[config.mk]
export PLATFORM = ihp-sg13g2
export DESIGN_NAME = arm7tdmi_fetch_buffer_flat
export DESIGN_NICKNAME = d
export VERILOG_FILES = /design/src/rtl/arm7tdmi_fetch_buffer_if.sv /design/src/rtl/arm7tdmi_fetch_buffer.sv /design/src/flat_wrapper.sv
export SDC_FILE = /design/constraint.sdc
export NUM_CORES = 1
export LEC_CHECK = 0
export BUFFER_PORTS_ARGS = -buffer_cell sg13g2_buf_2
export CAP_MARGIN = 5
export CORE_MARGIN = 17
export CORE_UTILIZATION = 57
export DETAILED_ROUTE_END_ITERATION = 6
export GPL_ROUTABILITY_DRIVEN = 0
export PLACE_DENSITY_LB_ADDON = 0.08
export SETUP_SLACK_MARGIN = 0.3
export SLEW_MARGIN = 30
export SYNTH_ARGS = -nofsm -noshare
export SYNTH_HDL_FRONTEND = slang
export SYNTH_SLANG_ARGS = --single-unit
[constraint.sdc]
create_clock -name clk -period 1.5 [get_ports clk]
set_clock_uncertainty 0.1 [all_clocks]
set_input_delay 0.3 -clock clk [delete_from_list [all_inputs] [get_ports clk]]
set_output_delay 0.3 -clock clk [all_outputs]
set_load 0.005 [all_outputs]
[src/rtl/arm7tdmi_fetch_buffer_if.sv]
// Instruction-memory request/response bus between the fetch buffer (master) and imem (slave).
interface arm7tdmi_fetch_buffer_if;
   logic        req;
   logic [31:0] addr;
   logic        ack;
   logic [31:0] rdata;

   modport master (output req, output addr, input ack, input rdata);
   modport slave  (input req, input addr, output ack, output rdata);
endinterface

[src/rtl/arm7tdmi_fetch_buffer.sv]
// Fetch stage: one outstanding imem request at a time feeding a DEPTH-entry prefetch FIFO for decode.
// ARM7TDMI_FETCH_STATS_EN adds stat_fetched / stat_discarded ack counters.
module arm7tdmi_fetch_buffer #(
   parameter int unsigned DEPTH        = 2,
   parameter logic [31:0] RESET_VECTOR = 32'h0000_0000
) (
   input  logic                           clk,
   input  logic                           rst_n,
   arm7tdmi_fetch_buffer_if.master        imem,
   input  logic                           thumb_mode,
   input  logic                           flush,
   input  logic [31:0]                    branch_target,
   input  logic                           stall,
   output logic [31:0]                    instruction,
   output logic [31:0]                    pc_out,
   output logic                           instr_valid
`ifdef ARM7TDMI_FETCH_STATS_EN
   ,
   output logic [31:0]                    stat_fetched,
   output logic [31:0]                    stat_discarded
`endif
);

   localparam int unsigned PTR_W = (DEPTH > 1) ? $clog2(DEPTH) : 1;
   localparam int unsigned CNT_W = $clog2(DEPTH) + 1;
   localparam logic [CNT_W-1:0] DEPTH_C = CNT_W'(DEPTH);

   typedef enum logic [1:0] {
      IDLE    = 2'd0,
      WAIT    = 2'd1,
      DISCARD = 2'd2
   } state_t;

   state_t           state;
   state_t           state_nxt;
   logic             req_nxt;
   logic [31:0]      addr_nxt;

   logic [31:0]      fetch_pc;
   logic [31:0]      fetch_pc_nxt;
   logic [31:0]      pc_step;
   logic             mode_thumb;

   logic             keep_ack;
   logic             push;
   logic             pop;
   logic [31:0]      push_dat;

   logic [PTR_W-1:0] wr_ptr;
   logic [PTR_W-1:0] rd_ptr;
   logic [CNT_W-1:0] count;
   logic [31:0]      fifo_pc  [DEPTH];
   logic [31:0]      fifo_dat [DEPTH];
   logic [31:0]      hold_pc;
   logic [31:0]      hold_dat;

   // An ack in WAIT is kept only if no flush lands in the same cycle.
   assign keep_ack = imem.ack && (state == WAIT) && !flush;
   assign push     = keep_ack;
   assign pop      = instr_valid && !stall && !flush;

   assign pc_step  = mode_thumb ? 32'd2 : 32'd4;
   assign push_dat = mode_thumb
                   ? {16'h0000, (fetch_pc[1] ? imem.rdata[31:16] : imem.rdata[15:0])}
                   : imem.rdata;

   always_comb begin
      fetch_pc_nxt = fetch_pc;
      if (flush) begin
         fetch_pc_nxt = branch_target & (thumb_mode ? ~32'h1 : ~32'h3);
      end else if (keep_ack) begin
         fetch_pc_nxt = fetch_pc + pc_step;
      end
   end

   always_ff @(posedge clk or negedge rst_n) begin
      if (!rst_n) begin
         state <= IDLE;
      end else begin
         state <= state_nxt;
      end
   end

   always_comb begin
      state_nxt = state;
      req_nxt   = imem.req;
      addr_nxt  = imem.addr;
      case (state)
         IDLE: begin
            if (!flush && (count < DEPTH_C)) begin
               state_nxt = WAIT;
               req_nxt   = 1'b1;
               addr_nxt  = fetch_pc;
            end
         end
         WAIT: begin
            if (imem.ack) begin
               state_nxt = IDLE;
               req_nxt   = 1'b0;
            end else if (flush) begin
               state_nxt = DISCARD;
            end
         end
         DISCARD: begin
            if (imem.ack) begin
               state_nxt = IDLE;
               req_nxt   = 1'b0;
            end
         end
         default: begin
            state_nxt = IDLE;
            req_nxt   = 1'b0;
         end
      endcase
   end

   always_ff @(posedge clk or negedge rst_n) begin
      if (!rst_n) begin
         imem.req   <= 1'b0;
         imem.addr  <= 32'h0000_0000;
         fetch_pc   <= RESET_VECTOR;
         mode_thumb <= 1'b0;
      end else begin
         imem.req  <= req_nxt;
         imem.addr <= addr_nxt;
         fetch_pc  <= fetch_pc_nxt;
         if (flush) begin
            mode_thumb <= thumb_mode;
         end
      end
   end

   // Pointers wrap naturally because DEPTH is a power of two.
   always_ff @(posedge clk or negedge rst_n) begin
      if (!rst_n) begin
         wr_ptr <= '0;
         rd_ptr <= '0;
         count  <= '0;
      end else if (flush) begin
         wr_ptr <= '0;
         rd_ptr <= '0;
         count  <= '0;
      end else begin
         if (push) begin
            wr_ptr <= wr_ptr + 1'b1;
         end
         if (pop) begin
            rd_ptr <= rd_ptr + 1'b1;
         end
         case ({push, pop})
            2'b10:   count <= count + 1'b1;
            2'b01:   count <= count - 1'b1;
            default: count <= count;
         endcase
      end
   end

   always_ff @(posedge clk) begin
      if (push) begin
         fifo_pc[wr_ptr]  <= fetch_pc;
         fifo_dat[wr_ptr] <= push_dat;
      end
   end

   // Remember the last presented head so the outputs hold while empty.
   always_ff @(posedge clk or negedge rst_n) begin
      if (!rst_n) begin
         hold_pc  <= 32'h0000_0000;
         hold_dat <= 32'h0000_0000;
      end else if (instr_valid) begin
         hold_pc  <= fifo_pc[rd_ptr];
         hold_dat <= fifo_dat[rd_ptr];
      end
   end

   assign instr_valid = (count != '0);
   assign instruction = instr_valid ? fifo_dat[rd_ptr] : hold_dat;
   assign pc_out      = instr_valid ? fifo_pc[rd_ptr]  : hold_pc;

`ifdef ARM7TDMI_FETCH_STATS_EN
   logic drop_ack;
   assign drop_ack = imem.ack && ((state == DISCARD) || ((state == WAIT) && flush));

   always_ff @(posedge clk or negedge rst_n) begin
      if (!rst_n) begin
         stat_fetched   <= 32'h0000_0000;
         stat_discarded <= 32'h0000_0000;
      end else begin
         if (keep_ack) begin
            stat_fetched <= stat_fetched + 32'd1;
         end
         if (drop_ack) begin
            stat_discarded <= stat_discarded + 32'd1;
         end
      end
   end
`endif

endmodule

[src/flat_wrapper.sv]
// flat-port wrapper written by rule: the top's interface ports become plain ports
module arm7tdmi_fetch_buffer_flat 
#(
   parameter int unsigned DEPTH        = 2,
   parameter logic [31:0] RESET_VECTOR = 32'h0000_0000
)
  (clk, rst_n, thumb_mode, flush, branch_target, stall, instruction, pc_out, instr_valid, imem_req, imem_addr, imem_ack, imem_rdata);
  arm7tdmi_fetch_buffer_if imem_i ();
  input  logic clk;
  input  logic rst_n;
  input  logic thumb_mode;
  input  logic flush;
  input  logic [31:0] branch_target;
  input  logic stall;
  output logic [31:0] instruction;
  output logic [31:0] pc_out;
  output logic instr_valid;
  output wire logic [$bits(imem_i.req)-1:0] imem_req;
  output wire logic [$bits(imem_i.addr)-1:0] imem_addr;
  input wire logic [$bits(imem_i.ack)-1:0] imem_ack;
  input wire logic [$bits(imem_i.rdata)-1:0] imem_rdata;
  assign imem_req = imem_i.req;
  assign imem_addr = imem_i.addr;
  assign imem_i.ack = imem_ack;
  assign imem_i.rdata = imem_rdata;
  arm7tdmi_fetch_buffer #(.DEPTH(DEPTH), .RESET_VECTOR(RESET_VECTOR)) u_core (.clk(clk), .rst_n(rst_n), .imem(imem_i), .thumb_mode(thumb_mode), .flush(flush), .branch_target(branch_target), .stall(stall), .instruction(instruction), .pc_out(pc_out), .instr_valid(instr_valid));
endmodule
Word-level counts from Yosys, hierarchy flattened
Memory sizes are Yosys's and may differ from the RTL's.
Cells that the tools add are included.
Word-level totals
  flip-flop bits (word level): 136
  memory bits (writable): 128
  output and inout bits: 98
  memories kept: 2
Cells by class
  add/sub/neg operators: 5
  magnitude comparators: 1
  equality and inequality tests: 8
  multiplexer cells: 24
  bitwise gates (word level): 1
  reduce and logical (&&, ||, !) cells: 16
Memories
  u_core.fifo_dat: depth 2, bits a word 32, read ports 1, clocked after Yosys merged registers in 0, wr ports 1, line arm7tdmi_fetch_buffer.sv:53  | logic [31:0] fifo_dat [DEPTH];
  u_core.fifo_pc: depth 2, bits a word 32, read ports 1, clocked after Yosys merged registers in 0, wr ports 1, line arm7tdmi_fetch_buffer.sv:52  | logic [31:0] fifo_pc [DEPTH];
Operator list (number)
  $mux W32: 5
  $add A32 B32 Y32: 1
  $and A32 B32 Y32: 1
  $mux W16: 1
  $mux W2: 6
  $mux W1: 8
  $pmux W2 S3: 1
  $reduce_bool A2 Y1: 3
  $logic_and A1 B1 Y1: 5
  $eq A2 B1 Y1 const B: 2
  $eq A2 B2 Y1 const B: 2
  $ne A2 B1 Y1 const B: 2
  $pmux W2 S2: 1
  $reduce_and A2 Y1: 2
  $mux W3: 1
  $ne A3 B3 Y1 const B: 1
  $reduce_and A3 Y1: 1
  $reduce_bool A3 Y1: 1
  $add A1 B1 Y1 const B: 2
  $add A2 B1 Y2 const B: 1
  $logic_not A1 Y1: 2
  $logic_not A2 Y1: 1
  $lt A2 B2 Y1 const B: 1
  $ne A2 B2 Y1 const B: 1
  other kinds (3): 3

Depth between registers and ports, before layout
Gate-level depths: netlist (run 1).
  depth in word-level cells: 6
  mapped depth: 9
  gate-level depth less buffers: 5

Least setup slack after synthesis (run 1)
OpenSTA, ideal clock, no wires.
  kind: input port to flip-flop
  from: input imem_ack
  to: register u_core.fetch_pc[19]
  setup time: 126 ps
  data arrival time: 1161 ps
  required time: 1274 ps
  slack: 113 ps
  stages on the path: 8
  cells stage by stage: buf_4 nand3b_1 or4_1 buf_4 buf_8 nor4_2 xnor2_1 o21ai_1
Between the ends
  word-level cells in the longest chain between the ends: 3
Ends and longest elaborated chain
  start, declared: line flat_wrapper.sv:20  | input wire logic [$bits(imem_i.ack)-1:0] imem_ack;
  $logic_and A1 B1 Y1 (2 in a row): line arm7tdmi_fetch_buffer.sv:58  | assign keep_ack = imem.ack && (state == WAIT) && !flush;
  $reduce_bool A2 Y1 (no source line)
  end signal, assigned: line arm7tdmi_fetch_buffer.sv:126  | fetch_pc <= fetch_pc_nxt;
  end, declared: line arm7tdmi_fetch_buffer.sv:39  | logic [31:0] fetch_pc;
No other way between the ends.
A chain may end at the register's enable or synchronous reset.

Worst setup path in the final report (run 1)
  from: register u_core.rd_ptr
  to: register u_core.hold_dat[12], read port of u_core.fifo_dat
Between the ends
  word-level cells in the longest chain between the ends: 2
Ends and longest elaborated chain
  start, declared: line arm7tdmi_fetch_buffer.sv:50  | logic [PTR_W-1:0] rd_ptr;
  start signal, assigned: line arm7tdmi_fetch_buffer.sv:148  | rd_ptr <= rd_ptr + 1'b1;
  $mem_v2 Z2 W32
  $mux W32
  end, declared: line arm7tdmi_fetch_buffer.sv:55  | logic [31:0] hold_dat;
No other way between the ends.

==> results of run 1 <==
## cell type report
cell class                 instances  area share [%]
clock buffer                      49            6.33
clock inverter                     1          0.0340
inverter                          11           0.232
multi-input combinational        672            24.9
sequential                       260            39.8
tie                              127            2.88
timing repair buffer             558            25.8
## layout by cell type, fill, tap and decap left out, types with 7 or more instances in the layout
cell type / synthesis / routed
nand2_2: 0 / 78
o21ai_1: 146 / 146
nand4_1: 7 / 7
buf_4: 21 / 10
nor3_2: 1 / 10
buf_16: 0 / 116
nand2_1: 152 / 74
nor2b_1: 65 / 36
xnor2_1: 26 / 26
xor2_1: 8 / 8
nand2b_1: 18 / 18
nor4_2: 10 / 13
nand3_1: 9 / 9
buf_8: 13 / 63
buf_1: 48 / 212
nor2b_2: 1 / 30
a21oi_2: 0 / 26
a21oi_1: 67 / 41
tiehi: 1 / 126
dfrbpq_1: 260 / 254
buf_2: 13 / 206
mux2_1: 123 / 123
inv_1: 11 / 9
## worst max-delay path, cell delays in order (launching register included)
cell	delay [ns]
dfrbpq_2	0.21
buf_16	0.10
buf_8	0.09
buf_8	0.08
nor2b_1	0.07
a21oi_1	0.06
o21ai_1	0.17
buf_1	0.11
buf_1	0.06
buf_1	0.06
buf_1	0.07
buf_1	0.07
buf_1	0.07
buf_1	0.07
buf_1	0.07
buf_1	0.07
buf_1	0.07
## metal layers
metal | share of wire [%] | vias to the layer above
Metal5 | 0.022 | -
Metal4 | 5.9 | 4
Metal3 | 37 | 452
Metal2 | 57 | 4897
Metal1 | - | 4887
## kinds of logic after synthesis
kind of cell	after synthesis	share of synthesized area (%)
xor gates and xnor gates	34	2.33
muxes	126	10.8
buffers and inverters	106	5.36
other	2	0.0685
DFF	260	60.1
AOI/OAI and AO/OA	213	9.11
and+or+nand+nor	299	12.3
## cells in the mapped netlist, drive strengths merged (13+ instances only)
| master | n | area (µm²) |
|---|---|---|
| a21oi | 67 | 608 |
| buf | 95 | 1080 |
| dfrbpq | 260 | 12700 |
| mux2 | 126 | 2290 |
| nand2 | 152 | 1100 |
| nand2b | 18 | 163 |
| nor2b | 66 | 602 |
| nor3 | 14 | 134 |
| nor4 | 13 | 250 |
| o21ai | 146 | 1320 |
| xnor2 | 26 | 377 |
## sequential cells by signal, indices dropped and copies added, names as in the netlist
signal	flops
u_core.count	2
u_core.fetch_pc	31
u_core.fifo_dat	64
u_core.fifo_pc	62
u_core.hold_dat	32
u_core.hold_pc	32
u_core.imem.addr	31
u_core.imem.req	1
u_core.mode_thumb	1
u_core.rd_ptr	1
u_core.state	2
u_core.wr_ptr	1
## power by group
group / switching (mW) / total [mW] / internal [mW]
clock network: 2.12 / 6.43 / 4.30
logic: 2.08 / 4.57 / 2.49
registers: 0.687 / 12.6 / 11.9
total: 4.88 / 23.6 / 18.7
## worst max path at each step
stage / startpoint / end / cells past startpoint
2_1_floorplan: u_core.fetch_pc[4] / u_core.fetch_pc[19] / 9
3_3_place_gp: imem_ack / u_core.fetch_pc[22] / 8
3_5_place_dp: imem_ack / u_core.fifo_dat[1][20] / 10
4_1_cts: u_core.rd_ptr / instruction[16] / 7
5_1_grt: u_core.rd_ptr / u_core.hold_dat[12] / 16
6_report: u_core.rd_ptr / u_core.hold_dat[12] / 16
## timing repair
action | 4_1_cts | 5_1_grt
resized for setup | 245 | 222
setup buffers | 132 | 76
endpoints found under the setup margin | 237 | 261
pin swaps | 78 | 78
hold buffers | 0 | 0
## stage by stage
step                cell area [µm²]  power [mW]  worst slack (ns)  hold slack (ns)
global placement              24400        15.3          -0.00580            0.163
finish                        32000        23.6            -0.216           0.0661
detailed placement            24400        15.4            -0.172            0.167
global route                  32000        24.3            -0.324           0.0409
CTS                           29600        22.5           -0.0339           0.0413
floorplan                     22800        14.1             0.163            0.160
==> impl_metrics.yaml, run 1 <==
sta:
  drv_fanout: 0
  final_max_slew_viol_count: 0
  final_hold_viol_count: 0
  worst_slack_ns: -0.216
  fmax_mhz: 583
  fin_crit_sh_pct: 114
  worst_pin_slew_ns: 0.304
  slew_headroom_pct: 87.9
  tns_ns: -4.76
  setup_viol: 69
  period_needed_ns: 1.72
  rsz0062_at_grt: "true"
drt:
  drc_errors: 0
  wl_metal3_mm: 20.0
  drt_wl_total_mm: 53.4
  dr.pass1.iters: 5
  drtIter0Drc: 655
  vias_per_cell: 6.10
  vias: 10200
  ant_nets: 0
  dr_wl_metal4_mm: 3.17
  wl_per_cell_um: 31.8
  wl_metal2_mm: 30.2
synthesis:
  ys.warnings.count: 1
  synth-main-ff-cell: "dfrbpq_1"
  synth_cell_types: 31
  syn_area_per_cell_um2: 20.4
  ys_seq_area_share_pct: 60.1
  synth_seq_cells: 260
  syn_area_um2: 21200
  netlist_instances: 1040
floorplan:
  die_y_um: 227
  tap_cells: 0
  core_um2: 36400
  io_pins: 168
  die_area_um2: 51500
  rows: 50
  start_util_pct: 58.3
  die_w_um: 227
clock_network:
  cts_tree: "done"
  cts_made_buffers: 42
  h-tree-depth: 3
  cts.clk_slew.worst_paths_ns: 0.03
  cts_buffer_depth: 3
  clk_latency_ns: 0.30
  root_buffer: "buf_8"
  cts_num_sinks: 260
global_routing:
  grt_overflow: 0
  antenna_found_initial: 0
  grtUsagemetal4_pct: 0.390
  grt-busiest-layer: "Metal2"
  track_usage_pct: 10.9
  metal3_usage_pct: 16.0
  grtUsagemetal2_pct: 28.4
  grt_pass1_vias: 9454
  grt_pass1_wl_mm: 66.1
  grt_start_max_net_pins: 9
cells_and_area:
  drive_above_1_share_pct: 34.1
  num_antenna_cells: 0
  fillers: 928
  area_growth_pct: 51.0
  stdcell_count: 1678
  final_util_pct: 88.0
  seqCellArea_um2: 12700
  num-nets-final: 1742
  multiInputGateArea_um2: 7970
run_status:
  status: "finished, violations left"
  violations: "negative setup slack"
critical_path:
  worstSetupStartpointType: "flip-flop"
  rr_startpoint: "u_core.rd_ptr"
  path_max_fanout: 8
  worstReg2RegEnd: "u_core.hold_dat[12]"
  end_kind: "flip-flop"
  crit_type: "reg -> reg"
  arrival_ns: 1.80
  r2r_cells: 16
  reg2reg_slack_ns: -0.22
  required_ns: 1.59
power:
  p_leak_nw: 660
  ir_drop_mv: 12.3
  pwr_density_cell_nw_per_um2: 736
hold_path:
  hold-path-endpoint: "u_core.fetch_pc[22]"
  min_from: "branch_target[22]"
  hold_depth: 3
  hp-class: "in -> reg"
placed_design:
  io_buffers: 165
  place_inst: 1420
  post-dp-hpwl_mm: 29.4
job:
  drv_cap: 0
(Power assumes the default switching activity.)
==> inputs of run 2 (changes only) <==
--- a/config.mk
+++ b/config.mk
@@ -8,9 +8,10 @@
 export BUFFER_PORTS_ARGS = -buffer_cell sg13g2_buf_2
 export CAP_MARGIN = 5
 export CORE_MARGIN = 17
-export CORE_UTILIZATION = 57
+export CORE_UTILIZATION = 51
 export DETAILED_ROUTE_END_ITERATION = 6
 export GPL_ROUTABILITY_DRIVEN = 0
+export GPL_TIMING_DRIVEN = 1
 export PLACE_DENSITY_LB_ADDON = 0.08
 export SETUP_SLACK_MARGIN = 0.3
 export SLEW_MARGIN = 30
==> run 2 against run 1 <==
Effect of this change:
- the run still ends with negative setup slack unresolved
- die area is 10% higher
- clock power hardly changed
- power is 2.3% higher
- register-to-register slack hardly changed
- utilization is 6.0 points lower
- first-iteration DRC count is 11% lower
- critical endpoint is now u_core.hold_dat[14]
==> impl_metrics.yaml, run 2 (synthesized netlist as in run 1, its figures left out) <==
run_status:
  status: "finished, violations left"
  violations: "negative setup slack"
global_routing:
  grt_overflow: 0
  grt_pass1_wl_mm: 69.5
  grt_pass1_vias: 10100
  grt_start_max_net_pins: 9
  track_usage_pct: 10.3
  antenna_found_initial: 0
power:
  pwr_density_cell_nw_per_um2: 720
  p_leak_nw: 851
  ir_drop_mv: 15.1
floorplan:
  tap_cells: 0
  rows: 53
  die_area_um2: 56600
  io_pins: 168
  die_y_um: 238
  die_w_um: 238
  core_um2: 40800
  start_util_pct: 52.0
cells_and_area:
  regMostFlops: "u_core.fifo_dat"
  seqCellArea_um2: 12700
  final_cell_mix: "buf_1 (316), dfrbpq_1 (257), buf_2 (220), o21ai_1 (146), tiehi (126)"
  final_util_pct: 82.1
  num_antenna_cells: 0
  largest_reg_flops: 64
  multiInputGateArea_um2: 8090
  fillers: 1283
  area_growth_pct: 57.8
  layout_commonest_cell: "buf_1"
  num-nets-final: 1870
  largestRegisters: "u_core.fifo_dat (64), u_core.fifo_pc (62)"
  drive_above_1_share_pct: 34.3
clock_network:
  clk_latency_ns: 0.31
  h-tree-depth: 3
  cts_made_buffers: 42
  root_buffer: "buf_8"
  cts.clk_slew.worst_paths_ns: 0.03
  cts_buffer_depth: 3
  cts_tree: "done"
  cts_num_sinks: 260
  cts_hold_buf: 0
drt:
  drc_errors: 0
  dr.pass1.iters: 5
  wl_per_cell_um: 28.0
  drtIter0Drc: 580
  ant_nets: 0
  drt_wl_total_mm: 50.5
  vias_per_cell: 5.58
  vias: 10100
sta:
  final_hold_viol_count: 0
  fin_crit_sh_pct: 115
  drv_fanout: 0
  period_needed_ns: 1.73
  worst_pin_slew_ns: 0.317
  worst_slack_ns: -0.227
  fmax_mhz: 579
  slew_headroom_pct: 87.3
  setup_viol: 78
  final_max_slew_viol_count: 0
  tns_ns: -5.52
  rsz0062_at_grt: "true"
critical_path:
  end_kind: "flip-flop"
  reg2reg_slack_ns: -0.23
  path_max_fanout: 7
  arrival_ns: 1.82
  required_ns: 1.60
  worstSetupStartpointType: "flip-flop"
  crit_type: "reg -> reg"
placed_design:
  post-dp-hpwl_mm: 29.5
  io_buffers: 165
hold_path:
  hp-class: "in -> reg"
job:
  drv_cap: 0
## run 2: cell types whose count changed in the layout (fill, tap and decap cells not counted), moves of 8 or more
| cell | before | now |
|---|---|---|
| nand2_1 | 74 | 66 |
| buf_2 | 206 | 220 |
| a21oi_2 | 26 | 35 |
| buf_1 | 212 | 316 |
| nand2_2 | 78 | 86 |
| buf_16 | 116 | 124 |
| nor2b_2 | 30 | 40 |
| nor2b_1 | 36 | 26 |
| a21oi_1 | 41 | 32 |
## run 2: timing repair
| action | CTS | global route |
|---|---|---|
| pin swaps | 89 | 71 |
| setup endpoints to repair | 229 | 272 |
| gates resized for setup | 270 | 224 |
| setup buffers | 253 | 92 |
| gates cloned | 0 | 0 |
## run 2: area by class of cell
type | instances | share of cell area (%)
clock buffer | 49 | 6.06
tie | 127 | 2.75
multi-input combinational | 672 | 24.2
timing repair buffer | 686 | 28.7
inverter | 11 | 0.217
clock inverter | 1 | 0.0325
sequential | 260 | 38.1
## run 2: worst max-delay path: stages (launching register included)
cell and delay [ns]:
dfrbpq_2 0.19, buf_8 0.10, buf_16 0.09, buf_16 0.08, nor2b_2 0.05, a21oi_2 0.04
o21ai_1 0.20, buf_1 0.13, buf_1 0.07, buf_1 0.08, buf_1 0.08, buf_1 0.07
buf_1 0.06, buf_1 0.07, buf_1 0.08, buf_2 0.08, buf_2 0.07
## run 2: final timing paths
check / cells after the start / start / endpoint
max: 16 / u_core.rd_ptr / u_core.hold_dat[14]
min: 3 / branch_target[30] / u_core.fetch_pc[30]
max reg2reg: 16 / u_core.rd_ptr / u_core.hold_dat[14]
min reg2reg: 1 / u_core.hold_pc[0] / u_core.hold_pc[0]
max in group asynchronous: 3 / rst_n / u_core.hold_pc[15]
min in group asynchronous: 2 / rst_n / u_core.hold_dat[7]
## run 2: routing by layer
layer | global-route usage (%) | wire length [µm] | up-vias
Metal1 | - | - | 5149
Metal2 | 26.9 | 28700 | 4656
Metal3 | 15.6 | 20000 | 265
Metal4 | 0.0691 | 1790 | 2
Metal5 | 0 | 19 | -
## run 2: per-stage QoR
stage / instances / hold WS, ns / cell area (µm²) / worst slack (ns) / power, mW
after floorplan: 1165 / 0.160 / 22800 / 0.163 / 14.1
final: 1806 / 0.0515 / 33500 / -0.227 / 24.1
after detailed placement: 1411 / 0.163 / 24500 / -0.0314 / 15.4
after global placement: 1411 / 0.163 / 24500 / -0.0159 / 15.3
after CTS: 1714 / 0.0367 / 30800 / -0.0781 / 23.1
after global routing: 1806 / 0.0189 / 33500 / -0.305 / 25.0
## run 2: power breakdown
group          switching [mW]  total [mW]  internal (mW)
combinational            2.16        5.13           2.97
sequential              0.643        12.5           11.9
clock                    2.15        6.45           4.30
==> inputs of run 3 (changes only) <==
--- a/config.mk
+++ b/config.mk
@@ -13,6 +13,7 @@
 export GPL_ROUTABILITY_DRIVEN = 0
 export GPL_TIMING_DRIVEN = 1
 export PLACE_DENSITY_LB_ADDON = 0.08
+export REMOVE_ABC_BUFFERS = 1
 export SETUP_SLACK_MARGIN = 0.3
 export SLEW_MARGIN = 30
 export SYNTH_ARGS = -nofsm -noshare
==> run 3 against run 2 <==
Effect of this change:
- the run still ends with negative setup slack unresolved
- sequential cell count unchanged
- sequential power barely moved
- wire length down 15%
- utilization fell by 6.6 points
- first-iteration DRC count is 28% lower
- non-clock buffer count decreased by 179
- sequential share of layout area rose by 3.3 points
- power down 5.3%
- fmax increased by 7.5%
- die area is the same
- clock power is essentially flat
- largest cell class unchanged
- largest power group unchanged
==> impl_metrics.yaml, run 3 (synthesized netlist as in run 1, its figures left out) <==
floorplan:
  core_um2: 40800
  rows: 53
  io_pins: 168
  die_y_um: 238
  die_w_um: 238
  die_area_um2: 56600
  tap_cells: 0
  start_util_pct: 52.0
sta:
  worst_slack_ns: -0.106
  rsz0062_at_grt: "true"
  period_needed_ns: 1.61
  setup_viol: 55
  fmax_mhz: 623
  worst_pin_slew_ns: 0.331
  fin_crit_sh_pct: 107
  drv_fanout: 0
  final_hold_viol_count: 0
  slew_headroom_pct: 86.8
  final_max_slew_viol_count: 0
cells_and_area:
  final_cell_mix: "dfrbpq_1 (255), buf_2 (199), buf_1 (182), o21ai_1 (146), tiehi (126)"
  num-nets-final: 1691
  fillers: 1603
  layout_commonest_cell: "dfrbpq_1"
  largest_reg_flops: 64
  area_growth_pct: 45.2
  drive_above_1_share_pct: 31.7
  num_antenna_cells: 0
  largestRegisters: "u_core.fifo_dat (64), u_core.fifo_pc (62)"
  regMostFlops: "u_core.fifo_dat"
  final_util_pct: 75.5
  seqCellArea_um2: 12700
  multiInputGateArea_um2: 7850
clock_network:
  h-tree-depth: 3
  clk_latency_ns: 0.31
  cts_num_sinks: 260
  cts_buffer_depth: 3
  cts_made_buffers: 42
  cts.clk_slew.worst_paths_ns: 0.03
  cts_tree: "done"
  cts_hold_buf: 0
  root_buffer: "buf_8"
drt:
  dr.pass1.iters: 4
  ant_nets: 0
  drc_errors: 0
  vias: 8889
  drtIter0Drc: 416
  drt_wl_total_mm: 42.7
  vias_per_cell: 5.46
  wl_per_cell_um: 26.2
global_routing:
  antenna_found_initial: 0
  grt_start_max_net_pins: 9
  grt_pass1_vias: 9273
  grt_pass1_wl_mm: 64.2
  track_usage_pct: 9.54
  grt_overflow: 0
critical_path:
  worstSetupStartpointType: "flip-flop"
  crit_path_max_incr_delay_ns: 0.21
  crit_type: "reg -> reg"
  arrival_ns: 1.69
  path_max_fanout: 8
  cp_common_cell: "buf_1"
  worstReg2RegEnd: "u_core.hold_dat[10]"
  critPathSlowestCell: "dfrbpq_2"
  crit_chain: "buf_16 > buf_8 > buf_16 > buf_16 > nor2b_2 > a21oi_2 > o21ai_1 > buf_1 > buf_1 > buf_1 > buf_1 > buf_1 > buf_1 > buf_1 > buf_1 > buf_1"
  reg2reg_slack_ns: -0.11
  end_kind: "flip-flop"
  r2r_cells: 16
  rr_startpoint: "u_core.rd_ptr"
  required_ns: 1.58
placed_design:
  place_ws_ns: -0.0801
  io_buffers: 165
  post-dp-hpwl_mm: 29.6
power:
  pwr_density_cell_nw_per_um2: 742
  ir_drop_mv: 19.6
  p_leak_nw: 939
hold_path:
  hold_depth: 3
  hp-class: "in -> reg"
  min_from: "branch_target[4]"
  hold-path-endpoint: "u_core.fetch_pc[4]"
run_status:
  violations: "negative setup slack"
  status: "finished, violations left"
job:
  drv_cap: 0
[run 3: cell types whose count changed in the layout (fill, tap and decap cells not counted), moves of 13 or more]
cell / delta
nand2_1: +35
a21oi_2: -13
buf_2: -21
nand2_2: -35
nor2b_1: +13
buf_16: -32
nor2b_2: -13
buf_1: -134
a21oi_1: +13
[run 3: how the worst max path moves through the flow]
stage                    startpoint                    end  slack, ns  cells past startpoint
floorplan           u_core.count[1]              pc_out[0]      -1.98                      2
global placement           imem_ack  u_core.fifo_pc[1][19]      -0.05                      8
detailed placement         imem_ack  u_core.fifo_pc[1][19]      -0.08                      8
CTS                   u_core.rd_ptr             pc_out[11]      -0.07                      8
global route          u_core.rd_ptr    u_core.hold_dat[10]      -0.22                     16
finish                u_core.rd_ptr    u_core.hold_dat[10]      -0.11                     16
[run 3: what timing repair did]
item	4_1_cts	5_1_grt
setup buffers	102	61
endpoints found under the setup margin	220	252
resized for setup	223	147
endpoints found under the hold margin	0	0
pin swaps	90	56
[run 3: layer usage]
layer,track usage [%],wire length [µm],vias up
Metal5,0,0,-
Metal4,0.0614,739,0
Metal3,15.0,18000,102
Metal2,24.2,24000,4014
Metal1,-,-,4773
[run 3: worst max-delay path: cells and delay by family, from the launching register on]
family | cells | cell delay [ns]
AND/OR/NAND/NOR | 1 | 0.05
buffers and inverters | 13 | 0.96
flip-flops | 1 | 0.21
AO/OA/AOI/OAI | 2 | 0.17
[run 3: report_power, final]
part | total (mW) | internal (mW) | switching [mW]
clock | 6.42 | 4.30 | 2.11
sequential | 12.5 | 11.9 | 0.576
combinational | 3.97 | 2.28 | 1.69
total | 22.8 | 18.5 | 4.38
[run 3: cell type report]
class | instances | area share (%)
repair buffers | 507 | 23.3
clock buffers | 49 | 6.58
multi-input cells | 672 | 25.5
clock inverters | 1 | 0.0354
tie cells | 127 | 2.99
inverters | 11 | 0.236
flip-flops and latches | 260 | 41.4
[run 3: per-stage QoR]
stage               cells  hold WS, ns  total power, mW  setup TNS, ns  instance area [µm²]
floorplan            1070        0.160             13.9        -384.39                21000
global placement     1414        0.164             15.3          -1.04                24500
detailed placement   1414        0.167             15.4          -2.54                24500
CTS                  1566       0.0328             22.4          -1.84                29100
global route         1627       0.0282             23.7          -9.34                30800
finish               1627       0.0605             22.8          -2.37                30800
